## config.mk

```make
export PLATFORM = ihp-sg13g2
export DESIGN_NAME = approx_err_monitor
export DESIGN_NICKNAME = d
export VERILOG_FILES = /design/src/rtl/approx_err_monitor.sv
export SDC_FILE = /design/constraint.sdc
export NUM_CORES = 2
export LEC_CHECK = 0
export ABC_AREA = 1
export BUFFER_PORTS_ARGS = -buffer_cell sg13g2_buf_2
export CAP_MARGIN = 20
export CORE_AREA = 24 24 442 445
export CTS_BUF_LIST = sg13g2_buf_8 sg13g2_buf_16
export CTS_CLUSTER_SIZE = 8
export DETAILED_ROUTE_END_ITERATION = 8
export DIE_AREA = 0 0 466 469
export PLACE_DENSITY_LB_ADDON = 0.08
export SYNTH_ARGS = -nofsm -noshare
export SYNTH_HDL_FRONTEND = slang
export SYNTH_SLANG_ARGS = --single-unit
```

## constraint.sdc

```tcl
create_clock -name clk -period 7.8 [get_ports clk]
set_input_delay 0.78 -clock clk [delete_from_list [all_inputs] [get_ports clk]]
set_output_delay 0.78 -clock clk [all_outputs]
set_load 0.02 [all_outputs]
```

## src/rtl/approx_err_monitor.sv

```systemverilog
// Error-distance monitor for an approximate 32x32 multiplier.
// Optional max-error tracking: define APPROX_MAX_ERR_EN.
module approx_err_monitor (
  input  logic        clk,
  input  logic        rst,
  input  logic        in_valid,
  output logic        in_ready,
  input  logic [31:0] a,
  input  logic [31:0] b,
  input  logic [63:0] p_approx,
  output logic        ed_valid,
  output logic [63:0] ed,
  output logic [31:0] sample_cnt,
  output logic [31:0] err_cnt,
  output logic [79:0] sum_ed,
  output logic [63:0] max_ed,
  output logic [31:0] max_a,
  output logic [31:0] max_b
);

  typedef enum logic [1:0] {
    IDLE,
    MUL,
    CMP
  } state_e;

  state_e      state_q;
  logic        rdy_q;
  logic [5:0]  cnt_q;
  logic [63:0] mcand_q;
  logic [31:0] mplier_q;
  logic [63:0] acc_q;
  logic [63:0] pa_q;
  logic        edv_q;
  logic [63:0] ed_q;
  logic [31:0] smp_q;
  logic [31:0] err_q;
  logic [79:0] sum_q;

  logic [63:0] ed_d;
  logic [80:0] sum_ext;
  logic [79:0] sum_d;
  logic [31:0] smp_d;
  logic [31:0] err_d;

  // Error distance and saturating statistic updates for the CMP cycle
  always_comb begin
    ed_d    = (acc_q >= pa_q) ? (acc_q - pa_q)
                              : (pa_q - acc_q);
    sum_ext = {1'b0, sum_q} + {17'b0, ed_d};
    sum_d   = sum_ext[80] ? {80{1'b1}} : sum_ext[79:0];
    smp_d   = (&smp_q) ? smp_q : smp_q + 32'd1;
    err_d   = err_q;
    if (ed_d != 64'd0 && !(&err_q))
      err_d = err_q + 32'd1;
  end

  // Control FSM, shift-add multiplier and statistics
  always_ff @(posedge clk) begin
    if (rst) begin
      state_q  <= IDLE;
      rdy_q    <= 1'b1;
      cnt_q    <= '0;
      mcand_q  <= '0;
      mplier_q <= '0;
      acc_q    <= '0;
      pa_q     <= '0;
      edv_q    <= 1'b0;
      ed_q     <= '0;
      smp_q    <= '0;
      err_q    <= '0;
      sum_q    <= '0;
    end else begin
      edv_q <= 1'b0;
      unique case (state_q)
        IDLE: begin
          if (in_valid) begin
            mcand_q  <= {32'd0, a};
            mplier_q <= b;
            acc_q    <= '0;
            pa_q     <= p_approx;
            cnt_q    <= '0;
            state_q  <= MUL;
            rdy_q    <= 1'b0;
          end
        end
        MUL: begin
          // cnt_q[5] set means all 32 bits consumed
          if (cnt_q[5]) begin
            state_q <= CMP;
          end else begin
            if (mplier_q[0])
              acc_q <= acc_q + mcand_q;
            mcand_q  <= mcand_q << 1;
            mplier_q <= mplier_q >> 1;
            cnt_q    <= cnt_q + 6'd1;
          end
        end
        CMP: begin
          ed_q    <= ed_d;
          edv_q   <= 1'b1;
          smp_q   <= smp_d;
          err_q   <= err_d;
          sum_q   <= sum_d;
          state_q <= IDLE;
          rdy_q   <= 1'b1;
        end
        default: begin
          state_q <= IDLE;
          rdy_q   <= 1'b1;
        end
      endcase
    end
  end

  assign in_ready   = rdy_q;
  assign ed_valid   = edv_q;
  assign ed         = ed_q;
  assign sample_cnt = smp_q;
  assign err_cnt    = err_q;
  assign sum_ed     = sum_q;

`ifdef APPROX_MAX_ERR_EN
  logic [31:0] a_q;
  logic [31:0] b_q;
  logic [63:0] max_q;
  logic [31:0] max_a_q;
  logic [31:0] max_b_q;

  // Track strictly larger error; ties keep the earlier operands
  always_ff @(posedge clk) begin
    if (rst) begin
      a_q     <= '0;
      b_q     <= '0;
      max_q   <= '0;
      max_a_q <= '0;
      max_b_q <= '0;
    end else begin
      if (state_q == IDLE && in_valid) begin
        a_q <= a;
        b_q <= b;
      end
      if (state_q == CMP && ed_d > max_q) begin
        max_q   <= ed_d;
        max_a_q <= a_q;
        max_b_q <= b_q;
      end
    end
  end

  assign max_ed = max_q;
  assign max_a  = max_a_q;
  assign max_b  = max_b_q;
`else
  assign max_ed = '0;
  assign max_a  = '0;
  assign max_b  = '0;
`endif

endmodule

```

==> impl_metrics.env <==
export IMPL_status="finished, final reports clean"
export IMPL_syn_avg_cell_area_um2=11.8
export IMPL_track_usage=0.0895
export IMPL_arrival_ps=5590
export IMPL_synthCells=5135
export IMPL_rr_startpoint="acc_q[39]"
export IMPL_crit_family="simple AND/OR/NAND/NOR gates"
export IMPL_cpPeakStageDelay_ps=240
export IMPL_num_io_pins=469
export IMPL_vdd_drop_max_uv=2170
export IMPL_final_max_slew_viol_count=0
export IMPL_slew_headroom=0.750
export IMPL_min_path_cells=2
export IMPL_diodes=0
export IMPL_clock_latency_ps=310
export IMPL_cap_violations=0
export IMPL_fin_area_um2=69100
export IMPL_avgRoutedWirePerCell_um=26.0
export IMPL_dr_first_iter_drc_count=1444
export IMPL_place_gp_congestion=0.538
export IMPL_clock_sinks=442
export IMPL_syn_area_um2=60800
export IMPL_drv_fanout=0
export IMPL_worst_pin_slew_ps=626
export IMPL_drive_gt1_frac=0.106
export IMPL_cp_max_fo=8
export IMPL_hold_class="reg -> reg"
export IMPL_nets=6101
export IMPL_swShare=0.248
export IMPL_cts_clk_slew_worst_paths_ps=30
export IMPL_dp_hpwl_mm=133
export IMPL_p_int_mw=4.76
export IMPL_num_rows=110
export IMPL_cp_num_cells=46
export IMPL_viasPerCell=5.45
export IMPL_cp_end_kind="register"
export IMPL_core_um2=174000
export IMPL_fin_setup_tns_ps=0
export IMPL_hold_start="cnt_q[2]"
export IMPL_setup_viol=0
export IMPL_p_leak_nw=6710
export IMPL_grt_pass1_vias=33500
export IMPL_holdPathEnd="cnt_q[2]"
export IMPL_cp_common_cell="nand2_2"
export IMPL_numCtsBuffers=65
export IMPL_timing_worst_setup_path_type="reg -> reg"
export IMPL_antenna_found_initial=0
export IMPL_die_y_um=469
export IMPL_p_sw_mw=1.57
export IMPL_clk_path_buf_depth=3
export IMPL_ys_seq_elements=442
export IMPL_rrSetupSlack_ps=2380
export IMPL_rr_worst_depth=46
export IMPL_route_detailed_drc=0
export IMPL_initial_utilization=0.350
export IMPL_finalHoldViolCount=0
export IMPL_cts_hold_buffers=0
export IMPL_io_buffers=340
export IMPL_firstDrtPassIters=5
export IMPL_wl_mm=155
export IMPL_seqPwrFrac=0.507
export IMPL_worst_ep_required_time_ps=7970
export IMPL_yosys_warnings=1
export IMPL_p_comb_frac=0.187
export IMPL_grt_pass1_wl_mm=229
export IMPL_fmax_mhz=184
export IMPL_htreeDepth=3
export IMPL_cts_resized=0
export IMPL_post_cts_setup_buffers=0
export IMPL_start_kind="register"
export IMPL_finalClockSkew_ps=18.4
export IMPL_final_core_util=0.398
export IMPL_ant_nets=0
export IMPL_crit_path_top_delay_cell="nor2_1"
export IMPL_crit_buf_inv=8
export IMPL_p_per_area_nw_per_um2=91.6
export IMPL_area_growth_pct=13.6
export IMPL_die_area_um2=219000
export IMPL_rsz0062_at_grt="false"
export IMPL_synthDistinctLibCells=39
export IMPL_die_w_um=466
export IMPL_ys_seq_area_frac=0.356
export IMPL_power_frac_clock=0.306
export IMPL_num_tap_cells=0
export IMPL_grt_max_degree=9
export IMPL_cts_tree="done"
export IMPL_grt_overflow=0
export IMPL_vias=32500
export IMPL_min_period_ps=5420
export IMPL_post_route_period_util=0.695
export IMPL_place_area_um2=66100
export IMPL_cts_root_buffer_cell="buf_16"
export IMPL_r2r_end="sum_ed[7]"
[worst max-delay path by stage]
stage                          from         end  slack, ps
after floorplan            acc_q[8]  sum_ed[23]       4280
after global placement    acc_q[34]   sum_ed[6]       2480
after detailed placement  acc_q[39]   sum_ed[7]       2340
after CTS                 acc_q[39]   sum_ed[7]       2350
after global routing      acc_q[34]   sum_ed[7]       1810
final                     acc_q[39]   sum_ed[7]       2380
[worst reg2reg max path, delay by kind of cell (launching register included)]
| kind | cells | stage delay, ps |
|---|---|---|
| flip-flops | 1 | 230 |
| multiplexers | 1 | 220 |
| buffers and inverters | 8 | 1610 |
| XOR/XNOR | 1 | 170 |
| AND/OR/NAND/NOR | 32 | 2780 |
| AO/OA/AOI/OAI | 4 | 310 |
[logic make-up after synthesis]
group | count (synthesis) | synth area share
and+or+nand+nor | 2047 | 0.271
AOI/OAI and AO/OA | 1288 | 0.201
buffers and inverters | 1207 | 0.135
DFF | 442 | 0.356
xor gates and xnor gates | 141 | 0.0336
muxes | 8 | 0.00251
other | 2 | 0.000239
[cells in the final DEF, fill, tap and decap left out, drive strengths merged]
cell type    n
nand2b      82
xnor2      113
and2        32
nor2       753
nand3b       8
nand2      802
and3         7
xor2        28
dfrbpq     442
a21oi      662
a21o        43
nor2b      118
or2          3
buf        636
nor4         7
a22oi       17
o21ai      501
tielo      128
nor3        88
inv        837
mux2         8
a221oi      65
nand4       25
nand3      122
tiehi      442
[flip-flops by register name (all words and copies together), names as in the netlist]
name        cells
sample_cnt     32
ed_valid        1
sum_ed         80
mplier_q       32
mcand_q        64
in_ready        1
state_q         2
pa_q           64
err_cnt        32
ed             64
acc_q          64
cnt_q           6
[cells in the mapped netlist (all sizes together)]
master,number,share of area
a21o,43,0.0090
nor2,753,0.093
and2,32,0.0048
tiehi,1,0.00012
nor4,7,0.0013
and3,7,0.0015
buf,370,0.059
nand4,25,0.0045
a22oi,17,0.0030
nand3b,8,0.0017
nand2,802,0.10
dfrbpq,442,0.36
tielo,1,0.00012
mux2,8,0.0025
nand3,122,0.018
nor2b,118,0.018
inv,837,0.077
xor2,28,0.0067
a221oi,65,0.016
xnor2,113,0.027
o21ai,501,0.075
nor3,88,0.013
a21oi,662,0.099
nand2b,82,0.013
or2,3,0.00048
[routing by layer]
metal	vias up	wire length [µm]	global-route usage
Metal4	2	3370	0.000848
Metal2	14500	74200	0.195
Metal1	17600	-	-
Metal3	402	77600	0.164
Metal5	-	8	0
[area by class of cell]
type / count / area, µm²
Fill cell: 11600 / 105000
Multi-Input combinational cell: 3484 / 30900
Sequential cell: 442 / 21700
Timing Repair Buffer: 570 / 4750
Inverter: 837 / 4670
Tie cell: 570 / 4140
Clock buffer: 66 / 2990
[stage by stage]
| stage | setup slack [ps] | cells | power [mW] | hold slack [ps] |
|---|---|---|---|---|
| floorplan | 4280 | 5703 | 4.08 | 265 |
| global placement | 2480 | 5903 | 4.42 | 278 |
| detailed placement | 2340 | 5903 | 4.42 | 278 |
| CTS | 2350 | 5969 | 6.37 | 285 |
| global route | 1810 | 5969 | 6.62 | 295 |
| finish | 2380 | 5969 | 6.33 | 286 |
[power groups by stage]
stage,combinational (mW),sequential (mW),clock (mW)
6_report,1.18,3.21,1.94
4_1_cts,1.19,3.21,1.98
3_5_place_dp,1.18,3.24,0
5_1_grt,1.35,3.22,2.06
3_3_place_gp,1.19,3.24,0
2_1_floorplan,0.853,3.22,0
No activity file was read; power rests on OpenSTA's default activity.
